## config.mk

```make
export PLATFORM = asap7
export DESIGN_NAME = mem_port_sched
export DESIGN_NICKNAME = d
export VERILOG_FILES = /design/src/rtl/mem_port_sched_pkg.sv /design/src/rtl/mem_port_sched_rr_pick2.sv /design/src/rtl/mem_port_sched.sv
export SDC_FILE = /design/constraint.sdc
export NUM_CORES = 1
export LEC_CHECK = 0
export BUFFER_PORTS_ARGS = -buffer_cell BUFx4_ASAP7_75t_R
export CORE_AREA = 1.2 1.2 23.9 24.1
export CORNER = TC
export CTS_BUF_LIST = BUFx4_ASAP7_75t_R
export CTS_CLUSTER_DIAMETER = 25
export DETAILED_ROUTE_END_ITERATION = 10
export DIE_AREA = 0 0 25.1 25.3
export PLACE_DENSITY_LB_ADDON = 0.1
export SLEW_MARGIN = 20
export SYNTH_ARGS = -nofsm -noshare
export SYNTH_HDL_FRONTEND = slang
export SYNTH_SLANG_ARGS = --single-unit
```

## constraint.sdc

```tcl
# times in ps, capacitances in fF
create_clock -name clk -period 365 [get_ports clk]
set_input_delay 73 -clock clk [delete_from_list [all_inputs] [get_ports clk]]
set_output_delay 73 -clock clk [all_outputs]
set_load 0.5 [all_outputs]
```

## src/rtl/mem_port_sched_pkg.sv

```systemverilog
// Shared types and default sizes for the memory-port scheduler.
// The _DEF suffix keeps the defaults distinct from the module parameters.
package mem_port_sched_pkg;

    localparam int XLEN_DEF      = 32;
    localparam int LINE_BITS_DEF = 128;
    localparam int TIMEOUT_DEF   = 64;

    typedef enum logic {
        OWNER_I,
        OWNER_D
    } owner_e;

    typedef enum logic [1:0] {
        IDLE,
        ISSUE,
        WAIT,
        RESP
    } sched_state_e;

endpackage

```

## src/rtl/mem_port_sched_rr_pick2.sv

```systemverilog
// Two-way round-robin pick: on a tie the requester that did not own the
// port last wins.
module rr_pick2
    import mem_port_sched_pkg::*;
(
    input  logic   ireq_valid,
    input  logic   dreq_valid,
    input  owner_e last_owner,
    output logic   pick_valid,
    output owner_e pick_owner
);

    always_comb begin
        pick_valid = ireq_valid | dreq_valid;
        pick_owner = OWNER_D;
        if (ireq_valid && dreq_valid) begin
            pick_owner = (last_owner == OWNER_I) ? OWNER_D : OWNER_I;
        end else if (ireq_valid) begin
            pick_owner = OWNER_I;
        end
    end

endmodule

```

## src/rtl/mem_port_sched.sv

```systemverilog
// Shares the single memory port between icache and dcache: round-robin
// grant, one outstanding transaction, response routing and a timeout.
module mem_port_sched
    import mem_port_sched_pkg::*;
#(
    parameter int XLEN      = XLEN_DEF,
    parameter int LINE_BITS = LINE_BITS_DEF,
    parameter int TIMEOUT   = TIMEOUT_DEF
) (
    input  logic                 clk,
    input  logic                 reset,
    input  logic                 ireq_valid,
    input  logic [XLEN-1:0]      ireq_addr,
    input  logic                 dreq_valid,
    input  logic                 dreq_write,
    input  logic [XLEN-1:0]      dreq_addr,
    input  logic [LINE_BITS-1:0] dreq_wdata,
    output logic                 igrant,
    output logic                 dgrant,
    output logic                 mem_valid,
    output logic                 mem_write,
    output logic [XLEN-1:0]      mem_addr,
    output logic [LINE_BITS-1:0] mem_wdata,
    input  logic                 mem_ready,
    input  logic                 mem_rvalid,
    input  logic [LINE_BITS-1:0] mem_rdata,
    output logic                 iresp_valid,
    output logic                 dresp_valid,
    output logic [LINE_BITS-1:0] resp_rdata,
    output logic                 timeout_err,
    output sched_state_e         dbg_state
);

    // Handshakes: a request transfers in the cycle its valid is high and the
    // matching grant is high (grant is combinational from IDLE + pick); the
    // memory request transfers when mem_valid && mem_ready, and mem_valid and
    // its fields stay stable until then. mem_rvalid is only honoured in WAIT.

    localparam int CW = $clog2(TIMEOUT);
    localparam logic [CW-1:0] CNT_LAST = CW'(TIMEOUT - 1);

    sched_state_e  state;
    owner_e        owner;
    owner_e        last_owner;
    logic [CW-1:0] cnt;
    logic          pick_valid;
    owner_e        pick_owner;
    logic          take;

    rr_pick2 u_pick (
        .ireq_valid (ireq_valid),
        .dreq_valid (dreq_valid),
        .last_owner (last_owner),
        .pick_valid (pick_valid),
        .pick_owner (pick_owner)
    );

    // Gated by reset so no grant can leak out while the block is held in reset.
    assign take      = reset && (state == IDLE) && pick_valid;
    assign igrant    = take && (pick_owner == OWNER_I);
    assign dgrant    = take && (pick_owner == OWNER_D);
    assign dbg_state = state;

    always_ff @(posedge clk or negedge reset) begin
        if (!reset) begin
            state       <= IDLE;
            owner       <= OWNER_D;
            last_owner  <= OWNER_D;
            cnt         <= '0;
            mem_valid   <= 1'b0;
            mem_write   <= 1'b0;
            mem_addr    <= '0;
            mem_wdata   <= '0;
            iresp_valid <= 1'b0;
            dresp_valid <= 1'b0;
            resp_rdata  <= '0;
            timeout_err <= 1'b0;
        end else begin
            iresp_valid <= 1'b0;
            dresp_valid <= 1'b0;
            timeout_err <= 1'b0;
            case (state)
                IDLE: begin
                    if (pick_valid) begin
                        owner     <= pick_owner;
                        mem_valid <= 1'b1;
                        state     <= ISSUE;
                        if (pick_owner == OWNER_I) begin
                            mem_write <= 1'b0;
                            mem_addr  <= ireq_addr;
                            mem_wdata <= '0;
                        end else begin
                            mem_write <= dreq_write;
                            mem_addr  <= dreq_addr;
                            mem_wdata <= dreq_wdata;
                        end
                    end
                end
                ISSUE: begin
                    if (mem_ready) begin
                        mem_valid  <= 1'b0;
                        cnt        <= '0;
                        last_owner <= owner;
                        state      <= WAIT;
                    end
                end
                WAIT: begin
                    // A response arriving on the last allowed cycle beats the abort.
                    if (mem_rvalid) begin
                        resp_rdata  <= mem_rdata;
                        iresp_valid <= (owner == OWNER_I);
                        dresp_valid <= (owner == OWNER_D);
                        state       <= RESP;
                    end else if (cnt == CNT_LAST) begin
                        timeout_err <= 1'b1;
                        state       <= IDLE;
                    end else begin
                        cnt <= cnt + 1'b1;
                    end
                end
                RESP: state <= IDLE;
                default: state <= IDLE;
            endcase
        end
    end

endmodule

```

## asap7_excerpts/config.mk

```make
# Some lines of asap7/config.mk
# A value set with ?= is a default, which the design's own settings replace.
export DONT_USE_CELLS          = *x1p*_ASAP7* *xp*_ASAP7*
export DONT_USE_CELLS          += SDF* ICG*
export IO_PLACER_H             ?= M4
export IO_PLACER_V             ?= M5
export PLACE_DENSITY ?= 0.60
export MIN_ROUTING_LAYER       ?= M2
export MIN_CLK_ROUTING_LAYER   ?= M4
export MAX_ROUTING_LAYER       ?= M7
```

## asap7_excerpts/tech.lef

```lef
# Some lines of asap7/lef/asap7_tech_1x_201209.lef
LAYER M2
  TYPE ROUTING ;
  DIRECTION HORIZONTAL ;
  WIDTH 0.018 ;
  PITCH 0.045 0.036 ;
END M2
LAYER M3
  TYPE ROUTING ;
  DIRECTION VERTICAL ;
  PITCH 0.036 ;
  WIDTH 0.018 ;
END M3
LAYER M4
  TYPE ROUTING ;
  DIRECTION HORIZONTAL ;
  PITCH 0.048 ;
  WIDTH 0.024 ;
END M4
LAYER M5
  TYPE ROUTING ;
  DIRECTION VERTICAL ;
  PITCH 0.048 ;
  WIDTH 0.024 ;
END M5
LAYER M6
  TYPE ROUTING ;
  DIRECTION HORIZONTAL ;
  PITCH 0.064 ;
  WIDTH 0.032 ;
END M6
LAYER M7
  TYPE ROUTING ;
  DIRECTION VERTICAL ;
  PITCH 0.064 ;
  WIDTH 0.032 ;
  TYPE ROUTING ;
  DIRECTION VERTICAL ;
END M7
# Some lines of asap7/lef/asap7sc7p5t_28_R_1x_220121a.lef
SITE asap7sc7p5t
  CLASS CORE ;
  SIZE 0.054 BY 0.270 ;
END asap7sc7p5t
```

## asap7_excerpts/setRC.tcl

```tcl
# Some lines of asap7/setRC.tcl
# kohm/um and fF/um, for estimates until the routed wires are extracted.
set_layer_rc -layer M2 -resistance 4.62311E-02 -capacitance 1.84542E-01
set_layer_rc -layer M3 -resistance 3.63251E-02 -capacitance 1.53955E-01
set_layer_rc -layer M4 -resistance 2.03083E-02 -capacitance 1.89434E-01
set_layer_rc -layer M5 -resistance 1.93005E-02 -capacitance 1.71593E-01
set_layer_rc -layer M6 -resistance 1.18619E-02 -capacitance 1.76146E-01
set_layer_rc -layer M7 -resistance 1.25311E-02 -capacitance 1.47030E-01
set_wire_rc -signal -resistance 3.23151E-02 -capacitance 1.73323E-01
set_wire_rc -clock -resistance 5.13971E-02 -capacitance 1.44549E-01
```

## asap7_excerpts/cells.lib

```liberty
/* Excerpt of the cell library that the flow read, with its values unchanged. It holds, for a
   selection of cell families, the type with the most instances after synthesis (run 1). It also
   covers part of the worst setup path after synthesis (run 1). Delay tables are given for some arcs
   of that path, cut to the rows and columns near its slews and loads. Of an arc's conditions, only
   those that set its delay on the path are kept. Further tables are examples, with their first few
   index points only. All files have the units and conditions of the first. Other cells, attributes
   and tables are omitted. */
/* asap7/lib/NLDM/asap7sc7p5t_AO_RVT_TT_nldm_211120.lib.gz */
library (asap7sc7p5t_AO_RVT_TT_nldm_211120) {
  delay_model : table_lookup;
  capacitive_load_unit (1,ff);
  leakage_power_unit : "1pW";
  time_unit : "1ps";
  voltage_unit : "1V";
  input_threshold_pct_fall : 50;
  input_threshold_pct_rise : 50;
  nom_temperature : 25;
  nom_voltage : 0.7;
  output_threshold_pct_fall : 50;
  output_threshold_pct_rise : 50;
  slew_lower_threshold_pct_fall : 10;
  slew_lower_threshold_pct_rise : 10;
  slew_upper_threshold_pct_fall : 90;
  slew_upper_threshold_pct_rise : 90;
  operating_conditions (PVT_0P7V_25C) {
    process : 1;
    temperature : 25;
    voltage : 0.7;
  }
  cell (AO21x1_ASAP7_75t_R) {
    area : 0.08748;
    leakage_power () {
      value : 121.333;
    }
    pin (Y) {
      direction : output;
      function : "(A1 * A2) + (B)";
    }
    pin (A1) {
      direction : input;
      capacitance : 0.556025;
      rise_capacitance : 0.556025;
      fall_capacitance : 0.547479;
    }
    pin (A2) {
      direction : input;
      capacitance : 0.57002;
      rise_capacitance : 0.57002;
      fall_capacitance : 0.56961;
    }
    pin (B) {
      direction : input;
      capacitance : 0.570737;
      rise_capacitance : 0.56451;
      fall_capacitance : 0.570737;
    }
  }
}
/* asap7/lib/NLDM/asap7sc7p5t_INVBUF_RVT_TT_nldm_220122.lib.gz */
library (asap7sc7p5t_INVBUF_RVT_TT_nldm_211120) {
  lu_table_template (delay_template_7x7_x1) {
    variable_1 : input_net_transition;
    variable_2 : total_output_net_capacitance;
  }
  power_lut_template (power_template_7x7_x1) {
    variable_1 : input_transition_time;
    variable_2 : total_output_net_capacitance;
  }
  cell (BUFx3_ASAP7_75t_R) {
    area : 0.08748;
    pin (Y) {
      direction : output;
      function : "A";
      timing () {
        related_pin : "A";
        timing_sense : positive_unate;
        timing_type : combinational;
        cell_fall (delay_template_7x7_x1) {
          index_1 ("10, 20");
          index_2 ("2.88, 5.76");
          values ( \
            "20.5664, 24.3236", \
            "24.2364, 27.9728" \
          );
        }
      }
    }
    pin (A) {
      direction : input;
      capacitance : 0.62959;
      rise_capacitance : 0.62959;
      fall_capacitance : 0.629566;
    }
  }
  cell (BUFx4f_ASAP7_75t_R) {
    area : 0.11664;
    pin (Y) {
      direction : output;
      function : "A";
      timing () {
        related_pin : "A";
        timing_sense : positive_unate;
        timing_type : combinational;
        cell_fall (delay_template_7x7_x1) {
          index_1 ("10, 20, 40");
          index_2 ("5.76, 11.52, 23.04");
          values ( \
            "22.2991, 27.5197, 37.2111", \
            "25.9408, 31.1485, 40.7929", \
            "32.2832, 37.5894, 47.3104" \
          );
        }
      }
    }
    pin (A) {
      direction : input;
      capacitance : 1.00419;
      rise_capacitance : 1.00419;
      fall_capacitance : 1.00375;
    }
  }
  cell (INVx1_ASAP7_75t_R) {
    area : 0.04374;
    leakage_power () {
      value : 51.1588;
    }
    pin (Y) {
      direction : output;
      function : "!A";
      internal_power () {
        related_pin : "A";
        rise_power (power_template_7x7_x1) {
          index_1 ("5, 10");
          index_2 ("0.72, 1.44, 2.88");
          values ( \
            "0.121576, 0.124757, 0.126906", \
            "0.116237, 0.119238, 0.120157" \
          );
        }
      }
    }
    pin (A) {
      direction : input;
      capacitance : 0.619928;
      rise_capacitance : 0.619928;
      fall_capacitance : 0.619647;
    }
  }
}
/* asap7/lib/NLDM/asap7sc7p5t_OA_RVT_TT_nldm_211120.lib.gz */
library (asap7sc7p5t_OA_RVT_TT_nldm_211120) {
  lu_table_template (delay_template_7x7_x1) {
    variable_1 : input_net_transition;
    variable_2 : total_output_net_capacitance;
  }
  cell (OA211x2_ASAP7_75t_R) {
    area : 0.11664;
    pin (Y) {
      direction : output;
      function : "(A1 * B * C) + (A2 * B * C)";
      timing () {
        related_pin : "C";
        timing_sense : positive_unate;
        timing_type : combinational;
        when : "(A1 * A2 * B)";
        cell_fall (delay_template_7x7_x1) {
          index_1 ("10, 20");
          index_2 ("1.44, 2.88");
          values ( \
            "38.6479, 42.7264", \
            "42.104, 46.1781" \
          );
        }
      }
    }
    pin (A1) {
      direction : input;
      capacitance : 0.488092;
      rise_capacitance : 0.483123;
      fall_capacitance : 0.488092;
    }
    pin (A2) {
      direction : input;
      capacitance : 0.516908;
      rise_capacitance : 0.516651;
      fall_capacitance : 0.516908;
    }
    pin (B) {
      direction : input;
      capacitance : 0.393812;
      rise_capacitance : 0.393812;
      fall_capacitance : 0.387549;
    }
    pin (C) {
      direction : input;
      capacitance : 0.404454;
      rise_capacitance : 0.404454;
      fall_capacitance : 0.395856;
    }
  }
}
/* asap7/lib/NLDM/asap7sc7p5t_SEQ_RVT_TT_nldm_220123.lib */
library (asap7sc7p5t_SEQ_RVT_TT_nldm_220123) {
  lu_table_template (delay_template_7x7) {
    variable_1 : input_net_transition;
    variable_2 : total_output_net_capacitance;
  }
  power_lut_template (passive_power_template_7x1) {
    variable_1 : input_transition_time;
  }
  cell (DFFASRHQNx1_ASAP7_75t_R) {
    area : 0.37908;
    leakage_power () {
      value : 288.555;
    }
    pin (QN) {
      direction : output;
      function : "IQN";
      timing () {
        related_pin : "CLK";
        timing_sense : non_unate;
        timing_type : rising_edge;
        cell_fall (delay_template_7x7) {
          index_1 ("5, 10, 20");
          index_2 ("2.88, 5.76");
          values ( \
            "67.2161, 80.6453", \
            "68.9454, 82.3745", \
            "72.3062, 85.7377" \
          );
        }
      }
    }
    pin (CLK) {
      direction : input;
      capacitance : 0.462899;
      rise_capacitance : 0.462899;
      fall_capacitance : 0.461096;
      internal_power () {
        when : "(!D * !RESETN * !SETN * !QN)";
        rise_power (passive_power_template_7x1) {
          index_1 ("5, 10");
          values ( \
            "0.267014, 0.264108" \
          );
        }
      }
    }
    pin (D) {
      direction : input;
      capacitance : 0.561679;
      rise_capacitance : 0.561679;
      fall_capacitance : 0.558755;
    }
    pin (RESETN) {
      direction : input;
      capacitance : 0.73979;
      rise_capacitance : 0.73979;
      fall_capacitance : 0.737324;
    }
    pin (SETN) {
      direction : input;
      capacitance : 1.07945;
      rise_capacitance : 1.07724;
      fall_capacitance : 1.07945;
    }
    ff (IQN,IQNN) {
      clear : "!SETN";
      clocked_on : "CLK";
      next_state : "!D";
      preset : "!RESETN";
    }
  }
}
/* asap7/lib/NLDM/asap7sc7p5t_SIMPLE_RVT_TT_nldm_211120.lib.gz */
library (asap7sc7p5t_SIMPLE_RVT_TT_nldm_211120) {
  lu_table_template (delay_template_7x7_x1) {
    variable_1 : input_net_transition;
    variable_2 : total_output_net_capacitance;
  }
  cell (AND2x2_ASAP7_75t_R) {
    area : 0.08748;
    leakage_power () {
      value : 149.786;
    }
    pin (Y) {
      direction : output;
      function : "(A * B)";
      timing () {
        related_pin : "B";
        timing_sense : positive_unate;
        timing_type : combinational;
        cell_fall (delay_template_7x7_x1) {
          index_1 ("10, 20");
          index_2 ("1.44, 2.88");
          values ( \
            "20.6979, 23.8095", \
            "24.3725, 27.4639" \
          );
        }
      }
    }
    pin (A) {
      direction : input;
      capacitance : 0.483326;
      rise_capacitance : 0.483326;
      fall_capacitance : 0.470103;
    }
    pin (B) {
      direction : input;
      capacitance : 0.526322;
      rise_capacitance : 0.526025;
      fall_capacitance : 0.526322;
    }
  }
  cell (AND2x4_ASAP7_75t_R) {
    area : 0.1458;
    pin (Y) {
      direction : output;
      function : "(A * B)";
      timing () {
        related_pin : "A";
        timing_sense : positive_unate;
        timing_type : combinational;
        cell_fall (delay_template_7x7_x1) {
          index_1 ("20, 40, 80");
          index_2 ("2.88, 5.76");
          values ( \
            "24.7494, 27.8549", \
            "31.4456, 34.5488", \
            "40.9609, 44.3947" \
          );
        }
      }
    }
    pin (A) {
      direction : input;
      capacitance : 1.02282;
      rise_capacitance : 1.02282;
      fall_capacitance : 1.00014;
    }
    pin (B) {
      direction : input;
      capacitance : 0.986417;
      rise_capacitance : 0.98545;
      fall_capacitance : 0.986417;
    }
  }
}
```

The excerpt's cells in the synthesized netlist (run 1)
- instances and area (cell ; number ; area of all instances (sq um)):
    DFFASRHQNx1 ; 303 ; 114.861
    INVx1 ; 303 ; 13.253
    AND2x2 ; 132 ; 11.547
    AO21x1 ; 107 ; 9.360
    BUFx3 ; 38 ; 3.324
    BUFx4f ; 5 ; 0.583
    OA211x2 ; 2 ; 0.233
    AND2x4 ; 1 ; 0.146
    other types (24) ; 327 ; 40.066
    all cells ; 1218 ; 193.375

Slew, load and delay along the worst setup path after synthesis (run 1)
No wires, ideal clock.
- kind: register -> output
- clock arrival at the launching flip-flop: 0.0 ps
- arcs (cell ; pins ; transitions ; input slew (ps) ; fanout ; load (fF) ; cell delay (ps) ; output arrival (ps)):
    DFFASRHQNx1 ; CLK->QN ; rise->fall ; 0.0 ; 6 ; 3.86 ; 70.1 ; 70.1
    AND2x4 ; A->Y ; fall->fall ; 44.4 ; 4 ; 2.75 ; 32.4 ; 102.4
    OA211x2 ; C->Y ; fall->fall ; 10.6 ; 4 ; 2.61 ; 42.2 ; 144.6
    BUFx4f ; A->Y ; fall->fall ; 19.6 ; 10 ; 6.30 ; 26.3 ; 170.9
    BUFx3 ; A->Y ; fall->fall ; 15.3 ; 10 ; 5.37 ; 25.7 ; 196.6
    AND2x2 ; B->Y ; fall->fall ; 16.7 ; 1 ; 0.50 ; 21.1 ; 217.7
- arrival time: 217.7 ps
- required time: 292.0 ps
- path slack: 74.3 ps

==> results.md, run 1 <==
- Outcome: completed
- Arr. time, crit path: between 200 and 300 ps
- CTS buffer count: 53
- FMAX: about 2900 MHz
- Setup TNS: 0 ps
- Unrepaired setup endpoints after global routing: no
- CTS tree: done
- First-pass GRT wire length: between 8000 and 9000 um
- Post-layout util: 56.98%
- Area growth syn-to-layout: 51.22%
- Crit path largest cell delay: around 65 ps
- Hold Path Sink: mem_wdata[4]
- Vias in the first global route: roughly 15000
- Fill cells: 2680
- Clock Skew: around 6.7 ps
- # setup viols final: 0
- Total Power: approximately 0.0043 W
- Hold depth: 3
- CTS max path bufs: 3
- Initial Utilization: between 30% and 40%
- Post-route ant nets: 0
- Overflow left after global routing: 0
- Type of the tightest min-delay check: primary input to register
- Reg2Reg Depth: 6
- Drt initial violations: 310
- Register area: roughly 110 um2
- Drt via density: approximately 6.4
- Commonest non-fill, non-tap cell in the layout: BUFx4
- Core Area: around 500 um2
- Insertion delay to the later sink of the worst-skew pair: approximately 100 ps
- Post-Syn Area: 193.4 um2
- Die area: between 600 and 700 um2
- Leading cell types in the layout, fill and taps excluded: 695 x BUFx4, 303 x INVx1, 303 x DFFASRHQNx1, 303 x TIEHIx1, 164 x BUFx2
- Routed via count: between 15000 and 20000
- Ys Warns: 1
- HP Start: dreq_wdata[4]
- DIE HEIGHT: 25.30 um
- Dpl hpwl: roughly 4500 um
- Post-Syn Instances: 1218
- Post-synthesis sequential area ratio: between 50 and 60%
- Multi-input logic area: roughly 59 um2
- Row cnt: 84
- Worst EP required: slightly below 300 ps
- Mapped Avg Cell Area: roughly 0.16 um2
- Fin. Hold Viols: 0
- H-Tree Depth: 2
- Slew headroom: 28.69%
- Pwr/cell area: around 15000 nW/um2
- Total Routed Length: 6029 um
- Slowest library cell on the worst path: DFFASRHQNx1
- Nets: between 2000 and 3000
- Max-capacitance violation count: 0
- Crit Path Category: register to output pin
- GP Congestion: roughly 0.60
- Share of layout cells above drive strength 1: about half
- Detailed Routing Iterations Pass 1: 5
- Max VDD drop: about 0.0032 V
- Crit-path cells: AND2x4 -> OA211x2 -> AND2x2 -> BUFx4f
- RR Endpoint: mem_wdata[40]
- Drc violations: 0
- Minimum clock period: around 350 ps
- Number of synthesized register bits: between 300 and 400
- Leak Pwr: around 220 nW
- Worst slew pin tran: ~230 ps
- Clk sink count: 303
- Count of cell types in the netlist: 32
- Root Buffer: BUFx4
- Final period util: a little over nine tenths
- # diodes: 0
- Clk pin slew, worst setup/hold paths: ~19 ps
- Max FO, Critical Path: 3
- Die X: 25.10 um
- Overall Global Routing Usage: between 10 and 15%
- R2R setup slack: 56 ps
- Largest net degree at the start of global routing: 85
- Wire per inst: 2.392 um
- IO Pins: between 600 and 700
- Count of buffers from port buffering: between 600 and 700
- Crit end category: output pin
- Worst setup SP type: register
- Worst R2R Start: dbg_state[0]
- Final Max Slew Viols: 0
[sequential cells by signal (all words and copies together), names as in the netlist, 2 cells and up]
register    flops
cnt             6
resp_rdata    128
mem_wdata     128
dbg_state       2
mem_addr       32
[Yosys cell counts, drive strengths merged]
master     count  area [um2]
AO221          1      0.1604
NAND2          5      0.4374
OR2            2      0.1750
AOI211        32       5.599
AO31           1      0.2333
INV          304       13.33
OR5            2      0.2479
OA211          2      0.2333
AO32           1      0.1166
BUF           77       6.386
AND3          36       3.149
AND2         133       11.69
AO22         129       18.37
AND5           1      0.1166
TIEHI          1     0.04374
DFFASRHQN    303       114.9
AOI21         33       3.849
AND4           3      0.3062
OA21           5      0.5103
NAND3          1      0.1604
NOR3           1      0.1604
AO21         137       12.42
OR3            1     0.08748
NOR2           3      0.2624
OAI21          4      0.4666
[metal layers]
| layer | vias up | global-route usage (%) | routed length [um] |
|---|---|---|---|
| M1 | 5763 | - | - |
| M2 | 8590 | 23.17 | 2058 |
| M3 | 1304 | 20.14 | 2607 |
| M4 | 431 | 6.983 | 866 |
| M5 | 0 | 5.227 | 496 |
| M6 | 0 | 0 | 0 |
| M7 | - | 0 | 0 |
[metrics by stage]
stage / hold WS, ps / setup slack [ps] / cell area (um2) / instances
after floorplan: 46.33 / 74.27 / 206.6 / 1520
after global placement: 57.58 / 67.63 / 271.4 / 2258
after detailed placement: 56.73 / 64.16 / 271.4 / 2258
after CTS: 0.3175 / 4.157 / 292.2 / 2517
after global routing: 0.6236 / 2.936 / 292.4 / 2520
final: 10.67 / 17.39 / 292.4 / 2520
[power breakdown]
group	internal (W)	switching, W
clock network	0.000371	0.000369
registers	0.00144	0.000148
logic	0.00114	0.000832
total	0.00295	0.00135
[worst max-delay path by stage]
stage / startpoint / endpoint / slack [ps] / cells past startpoint
4_1_cts: dbg_state[1] / dgrant / 4 / 4
3_5_place_dp: dbg_state[1] / dgrant / 64 / 4
6_report: dbg_state[0] / dgrant / 17 / 4
5_1_grt: dbg_state[0] / dgrant / 3 / 4
3_3_place_gp: dbg_state[1] / dgrant / 68 / 4
2_1_floorplan: dbg_state[1] / dgrant / 74 / 5
[area by class of cell]
type | count | area share, %
Clock inverter | 20 | 0.3989
Inverter | 304 | 4.557
Timing Repair Buffer | 815 | 26.88
Clock buffer | 74 | 2.583
Tie cell | 303 | 4.532
Multi-Input combinational cell | 533 | 20.09
Sequential cell | 303 | 39.28
Tap cell | 168 | 1.675
[worst max-delay path: cells and delay by family, from the launching register on]
kind | cells | cell delay [ps]
DFF | 1 | 65
and+or+nand+nor | 2 | 50
AOI/OAI and AO/OA | 1 | 39
buffers and inverters | 1 | 17
[cell families (layout without fill, tap and decap cells)]
logic type | Yosys count | after routing | share of synthesized area [%]
compound gates | 345 | 345 | 21.70
buf+inv | 381 | 1213 | 10.19
flops | 303 | 303 | 59.40
other cells | 1 | 303 | 0.02262
simple gates | 188 | 188 | 8.686
[repair_timing]
action / 4_1_cts / 5_1_grt
hold endpoints to repair: 205 / 2
resized for setup: 0 / 1
endpoints found under the setup margin: 1 / 1
setup buffers: 2 / 2
hold buffers: 163 / 1
pin swaps: 1 / 2
Power figures use the tool's default switching activity.
==> run 2, diff against run 1 <==
==> constraint.sdc (replaced) <==
# times in ps, capacitances in fF
create_clock -name clk -period 320 [get_ports clk]
set_input_delay 64 -clock clk [delete_from_list [all_inputs] [get_ports clk]]
set_output_delay 64 -clock clk [all_outputs]
set_load 0.5 [all_outputs]
==> results.md, run 2 (synthesis results as in run 1) <==
- Final period util: 103.6%
- HP Start: dreq_addr[29]
- Type of the tightest min-delay check: primary input to register
- Total Power: between 0.005 and 0.006 W
- IO Pins: around 620
- Dpl hpwl: roughly 4500 um
- Total Routed Length: between 6000 and 7000 um
- Area growth syn-to-layout: 63.04%
- Share of layout cells above drive strength 1: 55.85%
- Final Max Slew Viols: 0
- Insertion delay to the later sink of the worst-skew pair: between 100 and 150 ps
- Largest net degree at the start of global routing: roughly 130
- Max-capacitance violation count: 0
- Nets: 2934
- Slew headroom: between 20% and 30%
- Failing checks: negative setup slack
- CTS max path bufs: 3
- Leading cell types in the layout, fill and taps excluded: 700 x BUFx4, 454 x BUFx2, 303 x DFFASRHQNx1, 303 x TIEHIx1, 302 x INVx1
- Multi-input logic area: 58.82 um2
- Clk pin slew, worst setup/hold paths: ~19 ps
- DR WL M4: 882 um
- Post-route design area: 315.3 um2
- CTS buffer count: between 50 and 60
- Drc violations: 0
- Fin Hold WS: about 11 ps
- # diodes: 0
- Clk sink count: around 300
- Minimum clock period: 331.6 ps
- Commonest non-fill, non-tap cell in the layout: BUFx4
- M3 wire length: 2854 um
- Wire per inst: 2.241 um
- Row cnt: 84
- H-Tree Depth: 2
- Worst R2R Start: dbg_state[0]
- First-pass GRT wire length: between 9000 and 10000 um
- Leak Pwr: approximately 250 nW
- FMAX: 3016 MHz
- Largest regs: mem_wdata x128, resp_rdata x128, mem_addr x32
- Arr. time, crit path: about 270 ps
- Detailed Routing Iterations Pass 1: 4
- Overflow left after global routing: 0
- Core Area: 513.2 um2
- Fin. Hold Viols: 0
- # placed instances: around 2300
- Crit end category: output pin
- Routed via count: 17475
- Origin of the worst setup path: dbg_state[1]
- Register area: approximately 110 um2
- Vias in the first global route: 16304
- Pwr/cell area: approximately 16000 nW/um2
- Overall Global Routing Usage: between 10% and 20%
- GP Congestion: slightly below 0.6
- Final worst setup slack: -11.62 ps
- Max FO, Critical Path: 2
- Unrepaired setup endpoints after global routing: yes
- DIE HEIGHT: approximately 25 um
- Placed Area: about 270 um2
- CTS tree: done
- Drt initial violations: 400
- Die X: between 20 and 30 um
- Initial Utilization: 37.68%
- Worst setup SP type: register
- # setup viols final: 16
- Clock Skew: 7.702 ps
- Worst EP required: 256 ps
- Die area: between 600 and 700 um2
- Outcome: finished with violations
- Root Buffer: BUFx4
- Count of buffers from port buffering: between 600 and 700
- Worst slew pin tran: about 250 ps
- Final Non-Filler Cells: between 2000 and 3000
- Drt via density: between 6 and 7
- M2 Wirelength: 2104 um
- Crit Path Category: register to output pin
- Fill cells: ~2700
- Post-route ant nets: 0
- Setup TNS: -50.22 ps
- Max VDD drop: around 0.0049 V
## run 2: cell types whose count changed in the layout (fill, tap and decap cells not counted), sizes merged
cell  delta
INV      -8
BUF    +299
## run 2: layer usage
layer / GRT usage (%) / share of wire, %
M7: 0 / 0
M6: 0 / 0
M5: 5.227 / 7.3
M4: 6.947 / 14
M3: 21.77 / 45
M2: 23.99 / 33
## run 2: where the power goes
group          leakage (nW)  internal [W]  switching [W]
Combinational           187       0.00138       0.000985
Clock                  10.2      0.000450       0.000419
Sequential             49.7       0.00164       0.000170
Total                   247       0.00348        0.00157
## run 2: worst paths after layout
| check | end | slack, ps | cells after the start |
|---|---|---|---|
| min in group asynchronous | resp_rdata[7] | 18 | 4 |
| worst max-delay path | dgrant | -12 | 4 |
| worst max register to register | resp_rdata[48] | -7 | 5 |
| max in group asynchronous | mem_wdata[66] | 194 | 5 |
| worst min-delay path | mem_addr[29] | 11 | 4 |
| worst min register to register | cnt[5] | 57 | 1 |
## run 2: what timing repair did
item,CTS,global route
gates resized for setup,5,1
setup buffers,5,0
pin swaps,2,2
hold endpoints to repair,290,130
setup endpoints to repair,3,23
hold buffers,383,71
## run 2: through the flow
step | util (%) | setup WS, ps
2_1_floorplan | - | 38.27
3_3_place_gp | 52.99 | 50.40
3_5_place_dp | 52.99 | 48.86
4_1_cts | 60.29 | -18.92
5_1_grt | 61.44 | -27.65
6_report | 61.44 | -11.62
## run 2: cell type report
type,count,share of cell area [%]
sequential,303,36.43
timing repair buffer,1108,32.10
multi-input combinational,533,18.66
inverter,304,4.231
tie,303,4.204
clock buffer,80,2.590
tap,168,1.554
clock inverter,12,0.2312
## run 2: critical path, cell delays in order (launching register included)
cell         delay [ps]
DFFASRHQNx1          65
AND2x4               25
OA211x2              37
AND2x4               21
BUFx6f               16
==> run 3, diff against run 2 <==
==> constraint.sdc (replaced) <==
# times in ps, capacitances in fF
create_clock -name clk -period 363 [get_ports clk]
set_input_delay 72.6 -clock clk [delete_from_list [all_inputs] [get_ports clk]]
set_output_delay 72.6 -clock clk [all_outputs]
set_load 0.5 [all_outputs]
==> results.md, run 3 (synthesis results as in run 1) <==
- Commonest non-fill, non-tap cell in the layout: BUFx4
- Slew headroom: 34.74%
- Root Buffer: BUFx4
- Worst EP required: 290 ps
- DR WL M4: between 800 and 900 um
- Clk sink count: approximately 300
- Drt initial violations: around 290
- Max-capacitance violation count: 0
- Largest regs: mem_wdata x128, resp_rdata x128, mem_addr x32
- R2R setup slack: between 50 and 60 ps
- Routed via count: around 16000
- Worst slew pin tran: roughly 210 ps
- # diodes: 0
- Fin. Hold Viols: 0
- Type of the tightest min-delay check: primary input to register
- Largest net degree at the start of global routing: 97
- Detailed Routing Iterations Pass 1: 4
- Overall Global Routing Usage: between 10% and 20%
- First-pass GRT wire length: ~9000 um
- Final period util: a little over nine tenths
- Clk pin slew, worst setup/hold paths: 19 ps
- Share of layout cells above drive strength 1: 50.49%
- Wire per inst: approximately 2.4 um
- CTS max path bufs: 3
- Pwr/cell area: about 15000 nW/um2
- Multi-input logic area: between 50 and 60 um2
- DIE HEIGHT: 25.30 um
- Clock Skew: ~6.6 ps
- Drc violations: 0
- Minimum clock period: between 300 and 400 ps
- Leading cell types in the layout, fill and taps excluded: 708 x BUFx4, 303 x INVx1, 303 x DFFASRHQNx1, 303 x TIEHIx1, 164 x BUFx2
- Nets: ~2700
- Unrepaired setup endpoints after global routing: no
- Register area: roughly 110 um2
- Initial Utilization: 37.68%
- Crit Path Category: register to output pin
- Area growth syn-to-layout: 51.92%
- Total Routed Length: between 6000 and 7000 um
- Crit path largest cell delay: roughly 64 ps
- Dpl hpwl: ~4600 um
- Slowest library cell on the worst path: DFFASRHQNx1
- CTS tree: done
- # setup viols final: 0
- Vias in the first global route: between 15000 and 20000
- Die X: approximately 25 um
- CTS buffer count: between 50 and 60
- Arr. time, crit path: 272 ps
- FMAX: roughly 2900 MHz
- H-Tree Depth: 2
- GP Congestion: ~0.6
- M3 wire length: 2681 um
- Crit end category: output pin
- Count of buffers from port buffering: slightly above 600
- Top sig layer: M5
- Leak Pwr: between 200 and 250 nW
- Fill cells: between 2000 and 3000
- Row cnt: 84
- Insertion delay to the later sink of the worst-skew pair: approximately 100 ps
- Most Frequent Cell on Critical Path: AND2x4
- Max FO, Critical Path: 4
- Final Max Slew Viols: 0
- Worst setup SP type: register
- Max VDD drop: between 0.003 and 0.004 V
- Drt via density: 6.404
- IO Pins: about 620
- Crit-path cells: AND2x4 -> OA211x2 -> AND2x4 -> BUFx4f
- Outcome: completed
- Overflow left after global routing: 0
- Fin Hold WS: around 11 ps
- Setup TNS: 0 ps
- Post-route ant nets: 0
- Core Area: 513.2 um2
- M2 Wirelength: 2082 um
- Die area: around 640 um2
-- run 3: cell count changes in the layout (fill, tap and decap cells not counted), sizes merged --
cell,delta
BUF,-277
INV,-7
-- run 3: worst paths after layout --
| check | start | cells after the start | to |
|---|---|---|---|
| max | dbg_state[0] | 4 | dgrant |
| min | ireq_addr[0] | 4 | mem_addr[0] |
| min reg2reg | mem_valid | 1 | mem_valid |
| max reg2reg | dbg_state[0] | 6 | resp_rdata[67] |
| max in group asynchronous | reset | 3 | owner |
| min in group asynchronous | reset | 3 | resp_rdata[96] |
-- run 3: timing repair --
action | CTS | global route
setup buffers | 3 | 0
endpoints found under the hold margin | 186 | 2
pin swaps | 1 | 2
resized for setup | 0 | 2
setup endpoints to repair | 1 | 1
hold buffers | 163 | 1
-- run 3: metal layers --
metal | track usage (%) | vias up
M4 | 6.426 | 446
M6 | 0 | 0
M7 | 0 | -
M2 | 23.49 | 8671
M3 | 20.83 | 1285
M1 | - | 5780
M5 | 5.517 | 0
-- run 3: worst max-delay path: cells and delay by family (launching register included) --
family | cells | cell delay, ps
buf+inv | 1 | 16
flops | 1 | 64
simple gates | 2 | 49
compound gates | 1 | 40
-- run 3: layout make-up --
cell class	instances	area share (%)
Tap cell	168	1.668
Clock inverter	5	0.09926
Clock buffer	87	3.022
Inverter	304	4.536
Multi-Input combinational cell	533	20.02
Tie cell	303	4.511
Timing Repair Buffer	824	27.04
Sequential cell	303	39.10
-- run 3: power by group --
part	internal [W]	switching, W
Clock	0.000425	0.000357
Sequential	0.00145	0.000150
Combinational	0.00116	0.000843
-- run 3: stage by stage --
| step | total power, W | cells | util (%) | instance area [um2] | worst slack, ps |
|---|---|---|---|---|---|
| 4_1_cts | 0.004407 | 2526 | 57.22 | 293.6 | 5.394 |
| 3_3_place_gp | 0.003575 | 2268 | 53.07 | 272.3 | 61.86 |
| 6_report | 0.004381 | 2527 | 57.25 | 293.8 | 18.18 |
| 3_5_place_dp | 0.003585 | 2268 | 53.07 | 272.3 | 53.41 |
| 5_1_grt | 0.004555 | 2527 | 57.25 | 293.8 | 0.6601 |
| 2_1_floorplan | 0.002639 | 1520 | - | 206.6 | 72.67 |
